File: src/rtl/level_sensor_conditioner_pkg.sv
// Shared definitions for the tank-level sensor conditioner.
// Holds the legal {us,sc,fc} level patterns, the conditioner state encoding
// and a helper that tells whether a debounced pattern is physically possible.
package level_sensor_conditioner_pkg;

    // Legal tank levels as {us, sc, fc}: a higher contact can only be wet
    // when every contact below it is wet too.
    localparam logic [2:0] LEVEL_EMPTY = 3'b000;
    localparam logic [2:0] LEVEL_LOW   = 3'b001;
    localparam logic [2:0] LEVEL_MID   = 3'b011;
    localparam logic [2:0] LEVEL_FULL  = 3'b111;

    typedef enum logic [1:0] {
        INIT  = 2'd0,
        RUN   = 2'd1,
        FAULT = 2'd2
    } state_t;

    function automatic logic level_valid(input logic [2:0] pattern);
        return (pattern == LEVEL_EMPTY) || (pattern == LEVEL_LOW) ||
               (pattern == LEVEL_MID)   || (pattern == LEVEL_FULL);
    endfunction

endpackage

File: src/rtl/input_debouncer.sv
// Two-flop synchronizer followed by a consecutive-cycle debouncer for one contact.
// Ports: clock, reset (sync, active-low), raw (async contact in), stable (debounced out).
// A raw change held steady reaches stable on the (DEBOUNCE_CYCLES+2)th rising edge.
module input_debouncer #(
    parameter int DEBOUNCE_CYCLES = 16
) (
    input  logic clock,
    input  logic reset,
    input  logic raw,
    output logic stable
);

    localparam int CW = $clog2(DEBOUNCE_CYCLES) + 1;
    localparam logic [CW-1:0] CNT_LAST = CW'(DEBOUNCE_CYCLES - 1);

    logic          meta;
    logic          synced;
    logic [CW-1:0] cnt;

    always_ff @(posedge clock) begin
        if (!reset) begin
            meta   <= 1'b0;
            synced <= 1'b0;
            stable <= 1'b0;
            cnt    <= '0;
        end else begin
            meta   <= raw;
            synced <= meta;
            // Any cycle where the synchronized bit agrees with the stable
            // value restarts the run, so short glitches never get through.
            if (synced == stable) begin
                cnt <= '0;
            end else if (cnt == CNT_LAST) begin
                stable <= synced;
                cnt    <= '0;
            end else begin
                cnt <= cnt + 1'b1;
            end
        end
    end

endmodule

File: src/rtl/level_sensor_conditioner.sv
// Conditions the three raw tank contacts into clean fc/sc/us for the irrigation FSM.
// Ports: clock, reset (sync, active-low), fcRaw/scRaw/usRaw (async contacts), clearFault
// (operator ack); fc/sc/us (clean levels), ready, levelChange (1-cycle pulse), sensorFault (latched).
module level_sensor_conditioner
    import level_sensor_conditioner_pkg::*;
#(
    parameter int DEBOUNCE_CYCLES = 16,
    parameter int FAULT_CYCLES    = 64
) (
    input  logic clock,
    input  logic reset,
    input  logic fcRaw,
    input  logic scRaw,
    input  logic usRaw,
    input  logic clearFault,
    output logic fc,
    output logic sc,
    output logic us,
    output logic ready,
    output logic levelChange,
    output logic sensorFault
);

    // Settle period covers the synchronizer plus one full debounce window,
    // so the first RUN decision is made on genuinely debounced inputs.
    localparam int SW = $clog2(DEBOUNCE_CYCLES + 2) + 1;
    localparam int FW = $clog2(FAULT_CYCLES) + 1;
    localparam logic [SW-1:0] SETTLE_LAST = SW'(DEBOUNCE_CYCLES + 1);
    localparam logic [FW-1:0] FAULT_LAST  = FW'(FAULT_CYCLES - 1);
    localparam logic [FW-1:0] FAULT_TERM  = FW'(FAULT_CYCLES);

    logic [2:0]    pattern;     // debounced {us, sc, fc}
    logic          valid;
    state_t        state, state_nxt;
    logic [SW-1:0] settle_cnt, settle_nxt;
    logic [FW-1:0] fault_cnt, fault_nxt;
    logic [2:0]    level, level_nxt;
    logic          ready_nxt;
    logic          flag_nxt;

    input_debouncer #(.DEBOUNCE_CYCLES(DEBOUNCE_CYCLES)) u_fc (
        .clock (clock), .reset (reset), .raw (fcRaw), .stable (pattern[0])
    );
    input_debouncer #(.DEBOUNCE_CYCLES(DEBOUNCE_CYCLES)) u_sc (
        .clock (clock), .reset (reset), .raw (scRaw), .stable (pattern[1])
    );
    input_debouncer #(.DEBOUNCE_CYCLES(DEBOUNCE_CYCLES)) u_us (
        .clock (clock), .reset (reset), .raw (usRaw), .stable (pattern[2])
    );

    assign valid = level_valid(pattern);

    always_comb begin
        state_nxt  = state;
        settle_nxt = settle_cnt;
        fault_nxt  = fault_cnt;
        level_nxt  = level;
        ready_nxt  = ready;
        flag_nxt   = sensorFault;
        case (state)
            INIT: begin
                if (settle_cnt == SETTLE_LAST) begin
                    state_nxt = RUN;
                    ready_nxt = 1'b1;
                    if (valid) begin
                        level_nxt = pattern;
                    end
                end else begin
                    settle_nxt = settle_cnt + 1'b1;
                end
            end
            RUN: begin
                if (valid) begin
                    level_nxt = pattern;
                    fault_nxt = '0;
                end else if (fault_cnt == FAULT_LAST) begin
                    // This edge is the FAULT_CYCLES-th consecutive implausible one.
                    state_nxt = FAULT;
                    flag_nxt  = 1'b1;
                    fault_nxt = FAULT_TERM;
                end else begin
                    fault_nxt = fault_cnt + 1'b1;
                end
            end
            FAULT: begin
                // Acknowledge is only honoured once the contacts agree again.
                if (clearFault && valid) begin
                    state_nxt = RUN;
                    flag_nxt  = 1'b0;
                    fault_nxt = '0;
                    level_nxt = pattern;
                end
            end
            default: begin
                state_nxt = INIT;
            end
        endcase
    end

    always_ff @(posedge clock) begin
        if (!reset) begin
            state       <= INIT;
            settle_cnt  <= '0;
            fault_cnt   <= '0;
            level       <= LEVEL_EMPTY;
            ready       <= 1'b0;
            sensorFault <= 1'b0;
            levelChange <= 1'b0;
        end else begin
            state       <= state_nxt;
            settle_cnt  <= settle_nxt;
            fault_cnt   <= fault_nxt;
            level       <= level_nxt;
            ready       <= ready_nxt;
            sensorFault <= flag_nxt;
            levelChange <= (level_nxt != level);
        end
    end

    assign {us, sc, fc} = level;

endmodule
File: config.mk
export PLATFORM = ihp-sg13g2
export DESIGN_NAME = level_sensor_conditioner
export DESIGN_NICKNAME = d
export VERILOG_FILES = /design/src/rtl/level_sensor_conditioner_pkg.sv /design/src/rtl/input_debouncer.sv /design/src/rtl/level_sensor_conditioner.sv
export SDC_FILE = /design/constraint.sdc
export NUM_CORES = 1
export LEC_CHECK = 0
export ABC_AREA = 1
export BUFFER_PORTS_ARGS = -buffer_cell sg13g2_buf_2
export CAP_MARGIN = 5
export CORE_MARGIN = 35
export CORE_UTILIZATION = 37
export DETAILED_ROUTE_END_ITERATION = 10
export PLACE_DENSITY = 0.52
export SYNTH_ARGS = -nofsm -noshare
export SYNTH_HDL_FRONTEND = slang
export SYNTH_SLANG_ARGS = --single-unit
export TNS_END_PERCENT = 1
File: constraint.sdc
create_clock -name clock -period 2.5 [get_ports clock]
set_input_delay 0.5 -clock clock [delete_from_list [all_inputs] [get_ports clock]]
set_output_delay 0.5 -clock clock [all_outputs]
set_load 0.01 [all_outputs]
==> reports/qor.csv, run 1 <==
metric,value,unit
status,"complete, no violations",
dpl.hpwl,4.238,mm
setup_violations,0,
gp_congestion,0.4786,
required,2.62,ns
start_kind,register,
hold_end,u_fc.synced$_SDFF_PN0_,
synth_sequential_area_ratio,0.5683,
cts_buffer_depth,2,
drv_fanout,0,
hold_viol_final,0,
r2r_cells,11,
syn_area_per_cell,15.15,um2
final_cells,323,
fmax,0.8239,GHz
crit_slowest_cell,dfrbpq_1,
die_area,29720,um2
critical_path_class,register to register,
drt-total-wl,5.463,mm
max_cap_viol_count,0,
syn_area,3879,um2
ios,12,
area_growth,14.59,%
grtUsagemetal4,0,
numCtsBuffers,9,
rows,26,
skew,0.004087,ns
cp_num_buf_inv,0,
yosysWarnings,1,
vias,1544,
p_per_area,294.0,nW/um2
leakage,356.5,nW
fp.dieH,172.4,um
rsz0062_at_grt,false,
start_util,0.3861,
vias_per_cell,4.780,
setup-tns-final,0,ns
grt_use_metal2,0.06313,
grt_pass1_vias,1621,
r2r-start,u_sc.stable$_SDFFE_PN0P_,
ant_nets,0,
firstDrtPassIters,3,
whs_path_depth,2,
synthCells,256,
period_needed,1.214,ns
fp.coreArea,10050,um2
ctsResizeCount,0,
overflow,0,
cpLargestDelayFamily,simple AND/OR/NAND/NOR gates,
drive_gt1_frac,0.1053,
cts_tree,done,
peakVddDrop,0.004576,V
grt_use_metal3,0.04787,
grt_pass1_wl,9.043,mm
r2r_setup_slack,1.29,ns
fp.dieW,172.4,um
crit_path_cell_trace,nand2_2 > nand2_2 > nor2_2 > nor2_2 > nand2_2 > nand2_1 > nand2_1 > nand2_1 > nand3_1 > nor2b_1 > nor2b_1,
place.port_buffers,11,
first_iter_violations,42,
grt_usage,0.02738,
fin_crit_sh,0.4855,
ctsHoldBuffers,0,
cts.htree.levels,3,
slowest_delay,0.26,ns
place_inst,311,
fin_nets,328,
hold_path_class,register to register,
cts_root_buf,buf_4,
clk_pin_slew,0.04,ns
busiest_layer,Metal2,
final-max-slew-violation-count,0,
wl_per_cell,16.91,um
grt_max_degree,9,
cp.arrival,1.33,ns
hold_start,u_fc.meta$_SDFF_PN0_,
synth_seq_cells,45,
r2r_end,levelChange$_SDFF_PN0_,
drc_errors,0,
well_tap_count,0,
cts_sinks,45,
tightestPinTransition,0.2493,ns
num_antenna_cells,0,
synth.distinct_cells,23,
timing.slew.headroom,0.9006,
end_kind,register,
antenna_found_initial,0,
clk_latency,0.23,ns
cts_setup_buffers,0,
cp_max_fo,8,
-- per-stage QoR --
stage | hold WS, ns | cell area [um2] | setup slack [ns] | power, mW | utilization
2_1_floorplan | 0.2412 | 4199 | 1.279 | 1.015 | -
3_3_place_gp | 0.2438 | 4298 | 1.121 | 1.022 | 0.4278
3_5_place_dp | 0.2468 | 4298 | 1.078 | 1.023 | 0.4278
4_1_cts | 0.2595 | 4445 | 1.286 | 1.324 | 0.4424
5_1_grt | 0.2715 | 4445 | 1.177 | 1.357 | 0.4424
6_report | 0.2562 | 4445 | 1.286 | 1.307 | 0.4424
-- report_power, final --
part           internal (mW)  total, mW  switching, mW
registers              0.980      0.983        0.00296
clock network          0.136      0.297          0.160
logic                0.00754     0.0269         0.0193
total                   1.12       1.31          0.183
-- cell usage in the layout (no fill, tap or decap) --
| cell | count |
|---|---|
| nand3_1 | 7 |
| tiehi | 45 |
| inv_1 | 46 |
| buf_1 | 3 |
| nor3_1 | 19 |
| inv_2 | 1 |
| nor2_1 | 38 |
| nand2_1 | 40 |
| nor2b_1 | 6 |
| nor2_2 | 4 |
| buf_2 | 11 |
| nand2b_1 | 1 |
| xnor2_1 | 3 |
| and3_1 | 4 |
| nand2b_2 | 1 |
| nand2_2 | 5 |
| a21oi_1 | 15 |
| and2_1 | 1 |
| nand4_1 | 1 |
| nor3_2 | 1 |
| a22oi_1 | 1 |
| dfrbpq_1 | 45 |
| inv_4 | 2 |
| buf_4 | 9 |
| o21ai_1 | 14 |
-- cell families (layout without fill, tap and decap cells) --
logic type / count (synthesis) / after routing / synth area share
flip-flops: 45 / 45 / 0.5683
buffers and inverters: 49 / 72 / 0.07343
other: 1 / 45 / 0.001871
AND/OR/NAND/NOR: 128 / 128 / 0.2746
XOR/XNOR: 3 / 3 / 0.01123
AO/OA/AOI/OAI: 30 / 30 / 0.07062
-- worst max-delay path by stage --
| stage | from | to | slack (ns) | cells after the start |
|---|---|---|---|---|
| 2_1_floorplan | clearFault | levelChange$_SDFF_PN0_ | 1.28 | 9 |
| 3_3_place_gp | clearFault | levelChange$_SDFF_PN0_ | 1.12 | 11 |
| 3_5_place_dp | clearFault | levelChange$_SDFF_PN0_ | 1.08 | 11 |
| 4_1_cts | u_sc.stable$_SDFFE_PN0P_ | levelChange$_SDFF_PN0_ | 1.29 | 11 |
| 5_1_grt | u_sc.stable$_SDFFE_PN0P_ | levelChange$_SDFF_PN0_ | 1.18 | 11 |
| 6_report | u_sc.stable$_SDFFE_PN0P_ | levelChange$_SDFF_PN0_ | 1.29 | 11 |
-- cells in the mapped netlist (all sizes together) --
cell	number	area [um2]
nor3	20	188.7
o21ai	14	127.0
and3	4	50.80
nand3	7	63.50
dfrbpq	45	2204
nor2b	6	54.43
and2	1	9.072
a21oi	15	136.1
nand2	45	344.7
nor2	42	319.3
a22oi	1	10.85
inv	46	263.1
buf	3	21.77
xnor2	3	43.55
nand4	1	10.89
nand2b	2	23.59
tiehi	1	7.258
-- flip-flops by register name, indices dropped and copies added, names as in the netlist, 2 cells and up --
register and cells:
settle_cnt 6, u_sc.cnt 5, u_us.cnt 5, fault_cnt 7, u_fc.cnt 5, state 2, level 3
-- layout make-up --
class	count	area, um2
Fill cell	652	5603
Sequential cell	45	2205
Multi-Input combinational cell	161	1383
Tie cell	45	326.6
Inverter	46	263.1
Clock buffer	9	130.6
Timing Repair Buffer	14	121.6
Clock inverter	3	16.33
-- layer usage --
layer / vias to the layer above / wire, um
Metal3: 6 / 2547
Metal2: 614 / 2856
Metal5: - / 0
Metal4: 0 / 60
Metal1: 924 / -
-- worst register-to-register path, delay by kind of cell, from the launching register on --
family,cells,stage delay (ns)
DFF,1,0.26
and+or+nand+nor,11,0.85
Power figures use the tool's default switching activity.
==> run 2, diff against run 1 <==
Settings changed: ABC_AREA 1 to 0, PLACE_DENSITY 0.52 to 0.54.
Clock period 2.5 ns to 1.1 ns, I/O delays scaled along.
==> reports/qor.csv, run 2 <==
metric,value,unit,change
status,"complete, no violations",,
rsz0062_at_grt,false,,
p_per_area,645.7,nW/um2,+120%
power_switching,0.4149,mW,+130%
fp.dieW,174.3,um,+1.1%
ys_top_cells_by_area,"dfrbpq_1 (55%), nor2_1 (5.8%), xor2_1 (4.7%), a21oi_1 (4.3%), nand2_1 (3.8%)",,
skew,0.004535,ns,+0.0004482 ns
final_common_cell,tiehi,,
start_util,0.3931,,+0.007063
numCtsBuffers,9,,unchanged
well_tap_count,0,,unchanged
drive_gt1_frac,0.08117,,-0.02409
dpl.hpwl,4.416,mm,+4.2%
firstDrtPassIters,4,,+1
pwr-share-clk,0.225,,-0.002
fp.dieH,174.3,um,+1.1%
syn_area,4024,um2,+3.7%
setup_violations,0,,unchanged
fp.coreArea,10240,um2,+1.9%
grt_pass1_vias,1580,,-2.5%
cts_root_buf,buf_4,,
synthTopCellsByCount,"dfrbpq_1 (45), nor2_1 (32), nand2_1 (21)",,
yosysTopAreaCellShare,0.5478,,-0.02049
period_needed,0.9997,ns,-0.2140 ns
switching_share,0.1394,,-0.0003782
end_kind,register,,
top_regs,"fault_cnt (7), settle_cnt (6)",,
cp.arrival,1.10,ns,-0.23 ns
gp_congestion,0.4823,,+0.77%
synth_sequential_area_ratio,0.5478,,-0.02049
grt_pass1_wl,9.244,mm,+2.2%
vias_per_cell,5.094,,+6.6%
synth_seq_cells,45,,unchanged
first_iter_violations,39,,-7.1%
overflow,0,,unchanged
fin_nets,313,,-4.6%
setup_ws,0.1003,ns,-1.186 ns
layout_common_cells,"tiehi (45), dfrbpq_1 (44), nor2_1 (32)",,
drt-total-wl,5.742,mm,+5.1%
pwr-share-seq,0.751,,about the same
ys.flop_type,dfrbpq_1,,
start_kind,register,,
regMostFlops,fault_cnt,,
vias,1569,,+1.6%
cts_sinks,45,,unchanged
wl_per_cell,18.64,um,+10%
internal_power,2.562,mW,+130%
pre_cts_slack,0.06696,ns,-1.011 ns
synth.distinct_cells,29,,+26%
grt_usage,0.02645,,-0.0009277
yosysWarnings,1,,unchanged
final-max-slew-violation-count,0,,unchanged
setup-tns-final,0,ns,unchanged
leakage,366.8,nW,+2.9%
cts.htree.levels,3,,unchanged
drc_errors,0,,unchanged
final_util,0.4504,,+0.007974
clk_pin_slew,0.05,ns,about the same
ios,12,,unchanged
cts_tree,done,,
tightestPinTransition,0.2019,ns,-0.04744 ns
area_growth,14.56,%,about the same
drv_fanout,0,,unchanged
fin_crit_sh,0.9088,,+0.4233
hold_path_class,primary input to register,,
num_antenna_cells,0,,unchanged
crit_path_cell_trace,or2_1 > buf_1 > nand2_1 > nor4_2 > a21oi_1 > nor2_1,,
required,1.21,ns,-1.41 ns
cts_buffer_depth,2,,unchanged
yosysTopAreaCell,dfrbpq_1,,
largest_reg_flops,7,,unchanged
crit_slowest_cell,dfrbpq_1,,
fmax,1.000,GHz,+21%
synth.most_common_cell,dfrbpq_1,,
die_area,30380,um2,+2.2%
timing.slew.headroom,0.9195,,+0.01892
max_cap_viol_count,0,,unchanged
place.port_buffers,11,,unchanged
peakVddDrop,0.007726,V,+69%
hold_viol_final,0,,unchanged
r2r_setup_slack,0.10,ns,-1.19 ns
clk_latency,0.23,ns,about the same
slowest_delay,0.23,ns,-0.03 ns
antenna_found_initial,0,,unchanged
ant_nets,0,,unchanged
syn_area_per_cell,17.81,um2,+18%
combPwrFrac,0.024,,+0.003
critical_path_class,register to register,,
rows,26,,unchanged
synthCells,226,,-12%
cp_max_fo,5,,-3
grt_max_degree,9,,unchanged
==> run 2: cell count changes after synthesis, sizes merged, moves of 5 or more <==
| cell | change |
|---|---|
| nand4 | +8 |
| nor3 | -20 |
| xnor2 | +5 |
| nor2 | -9 |
| nand2 | -24 |
| and2 | +11 |
| inv | -39 |
| xor2 | +13 |
==> run 2: cells by family after synthesis <==
family,count (synthesis),synth area share
compound gates,39,0.09511
flops,45,0.5478
simple gates,105,0.2295
xor+xnor,21,0.07575
other cells,1,0.001803
buf+inv,14,0.04554
mux,1,0.004509
==> run 2: through the flow <==
stage / cell area, um2 / power (mW) / hold WS (ns) / std cells
finish: 4610 / 2.977 / 0.1432 / 308
CTS: 4592 / 3.011 / 0.1285 / 306
detailed placement: 4445 / 2.335 / 0.2530 / 294
global placement: 4445 / 2.335 / 0.2516 / 294
floorplan: 4344 / 2.312 / 0.2490 / 270
global route: 4610 / 3.076 / 0.1200 / 308
==> run 2: layout make-up <==
| cell class | instances | area (um2) |
|---|---|---|
| inverter | 7 | 38.10 |
| sequential | 45 | 2206 |
| clock buffer | 9 | 130.6 |
| timing repair buffer | 33 | 263.1 |
| clock inverter | 3 | 16.33 |
| fill | 612 | 5626 |
| multi-input combinational | 166 | 1629 |
| tie | 45 | 326.6 |
==> run 2: power groups by stage <==
| stage | Combinational [mW] | Clock (mW) | Sequential [mW] |
|---|---|---|---|
| floorplan | 0.0481 | 0 | 2.26 |
| global placement | 0.0701 | 0 | 2.26 |
| detailed placement | 0.0699 | 0 | 2.26 |
| CTS | 0.0704 | 0.707 | 2.23 |
| global route | 0.0828 | 0.761 | 2.23 |
| finish | 0.0719 | 0.670 | 2.24 |
==> run 2: what timing repair did <==
action | 4_1_cts | 5_1_grt
hold buffers | 0 | 0
setup endpoints to repair | 0 | 7
setup buffers | 0 | 2
resized for setup | 0 | 1
==> run 2: routing by layer <==
layer / GRT usage / up-vias / wire length [um] / share of wire
Metal5: 0 / - / 0 / 0
Metal1: - / 919 / - / -
Metal2: 0.05901 / 635 / 2993 / 0.52
Metal3: 0.04766 / 15 / 2723 / 0.47
Metal4: 0 / 0 / 25 / 0.0044
==> run 2: critical path: cells and delay by family, from the launching register on <==
family          cells  cell delay (ns)
simple gates        4             0.48
buf+inv             1             0.10
compound gates      1             0.07
flops               1             0.23
==> run 2: path summary, 6_finish.rpt <==
path,startpoint,endpoint,cells past startpoint
setup / recovery,u_sc.stable$_SDFFE_PN0P_,sensorFault$_SDFFE_PN0P_,6
hold / removal,scRaw,u_sc.meta$_SDFF_PN0_,2
setup reg to reg,u_sc.stable$_SDFFE_PN0P_,sensorFault$_SDFFE_PN0P_,6
hold reg to reg,u_sc.meta$_SDFF_PN0_,u_sc.synced$_SDFF_PN0_,1
==> run 3, diff against run 2 <==
Settings changed: CORE_UTILIZATION 37 to 54, PLACE_DENSITY 0.54 to 0.75, TNS_END_PERCENT 1 to unset.
==> reports/qor.csv, run 3 (synthesis gave the netlist of run 2 again) <==
metric,value,unit,change
status,"complete, no violations",,
setup_ws,0.03843,ns,-0.06190 ns
start_util,0.5632,,+0.1701
skew,0.003894,ns,-0.0006410 ns
crit_slowest_cell,dfrbpq_2,,
fin_nets,311,,-0.64%
crit_path_cell_trace,or2_1 > a21o_1 > a22oi_1 > buf_1 > nand2_1 > nor2_1,,
fin_crit_sh,0.9651,,+0.05627
drc_errors,0,,unchanged
start_kind,register,,
setup-tns-final,0,ns,unchanged
fp.coreArea,7145,um2,-30%
vias_per_cell,5.366,,+5.3%
firstDrtPassIters,4,,unchanged
grt_pass1_wl,9.784,mm,+5.8%
wl_metal2,3.181,mm,+6.3%
dpl.hpwl,4.527,mm,+2.5%
drt-total-wl,6.027,mm,+5.0%
clk_pin_slew,0.05,ns,about the same
end_kind,register,,
peakVddDrop,0.004288,V,-45%
cts_buffer_depth,2,,unchanged
hold_start,usRaw,,
well_tap_count,0,,unchanged
fmax,0.9420,GHz,-5.8%
first_iter_violations,79,,+100%
cts_sinks,45,,unchanged
fin_hold_ws,0.1401,ns,-0.003038 ns
p_per_area,644.7,nW/um2,-0.15%
place.port_buffers,11,,unchanged
leakage,173.5,nW,-53%
final-max-slew-violation-count,0,,unchanged
gp_congestion,0.4852,,+0.60%
wl_metal3,2.756,mm,+1.2%
timing.slew.headroom,0.9207,,+0.001203
layout_common_cells,"tiehi (45), dfrbpq_1 (42), nor2_1 (32)",,
final_common_cell,tiehi,,
crit_path_start,u_sc.stable$_SDFFE_PN0P_,,
ios,12,,unchanged
stdcell_area,4610,um2,unchanged
area_growth,14.56,%,unchanged
wl_per_cell,19.70,um,+5.6%
final_util,0.6453,,+0.1949
cp_num_buf_inv,1,,unchanged
die_area,24440,um2,-20%
top_regs,"fault_cnt (7), settle_cnt (6)",,
rsz0062_at_grt,true,,
cp.arrival,1.18,ns,+0.08 ns
hold_viol_final,0,,unchanged
tightestPinTransition,0.1989,ns,-0.003018 ns
numCtsBuffers,9,,unchanged
top_layer_used,Metal4,,
num_antenna_cells,0,,unchanged
rows,22,,-15%
placed_cell_area,4418,um2,-0.61%
fp.dieW,156.3,um,-10%
grt_max_degree,9,,unchanged
ant_nets,0,,unchanged
vias,1642,,+4.7%
ctsHoldBuffers,0,,unchanged
regMostFlops,fault_cnt,,
setup_violations,0,,unchanged
clk_latency,0.23,ns,about the same
overflow,0,,unchanged
drive_gt1_frac,0.1013,,+0.02014
wl_metal4,90,um,+260%
drv_fanout,0,,unchanged
antenna_found_initial,0,,unchanged
slowest_delay,0.21,ns,-0.02 ns
grt_pass1_vias,1688,,+6.8%
required,1.22,ns,about the same
cts_tree,done,,
grt_usage,0.03538,,+0.008929
cts.htree.levels,3,,unchanged
max_cap_viol_count,0,,unchanged
r2r-start,u_sc.stable$_SDFFE_PN0P_,,
critical_path_class,register to register,,
period_needed,1.062,ns,+0.06190 ns
largest_reg_flops,7,,unchanged
hold_path_class,primary input to register,,
pre_cts_slack,0.05912,ns,-0.007841 ns
cp_max_fo,6,,+1
fp.dieH,156.3,um,-10%
cpLargestDelayFamily,compound AO/OA/AOI/OAI gates,,
cts_root_buf,buf_4,,
[run 3: per-stage QoR]
step | cells | total power [mW]
global route | 306 | 3.069
detailed placement | 290 | 2.335
CTS | 302 | 2.999
global placement | 290 | 2.332
floorplan | 270 | 2.312
finish | 306 | 2.972
[run 3: timing repair]
item	4_1_cts	5_1_grt
gates resized for setup	0	7
setup buffers	0	4
setup endpoints to repair	0	7
[run 3: final timing paths]
| kind | slack [ns] | depth (start not counted) | end |
|---|---|---|---|
| setup / recovery | 0.04 | 6 | state[0]$_SDFFE_PN0P_ |
| hold / removal | 0.14 | 2 | u_us.meta$_SDFF_PN0_ |
| setup reg to reg | 0.04 | 6 | state[0]$_SDFFE_PN0P_ |
| hold reg to reg | 0.27 | 1 | u_sc.synced$_SDFF_PN0_ |
[run 3: final cells by class]
cell class | instances | area (um2)
clock buffers | 9 | 130.6
tie cells | 45 | 326.6
multi-input cells | 166 | 1638
inverters | 7 | 38.10
flip-flops and latches | 45 | 2210
clock inverters | 3 | 16.33
repair buffers | 31 | 250.4
fillers | 377 | 2535
[run 3: worst reg2reg max path, stage delays in order, from the launching register on]
cell and delay (ns):
dfrbpq_2 0.21, or2_1 0.16, a21o_1 0.17, a22oi_1 0.18, buf_1 0.12, nand2_1 0.05, nor2_1 0.05
[run 3: report_power, final]
| part | internal [mW] | total [mW] | switching [mW] |
|---|---|---|---|
| clock network | 0.309 | 0.662 | 0.353 |
| registers | 2.23 | 2.24 | 0.00956 |
| logic | 0.0242 | 0.0713 | 0.0471 |
[run 3: per-layer routing]
metal | vias to the layer above | track usage
Metal1 | 914 | -
Metal2 | 711 | 0.08623
Metal3 | 17 | 0.05817
Metal4 | 0 | 0
Metal5 | - | 0
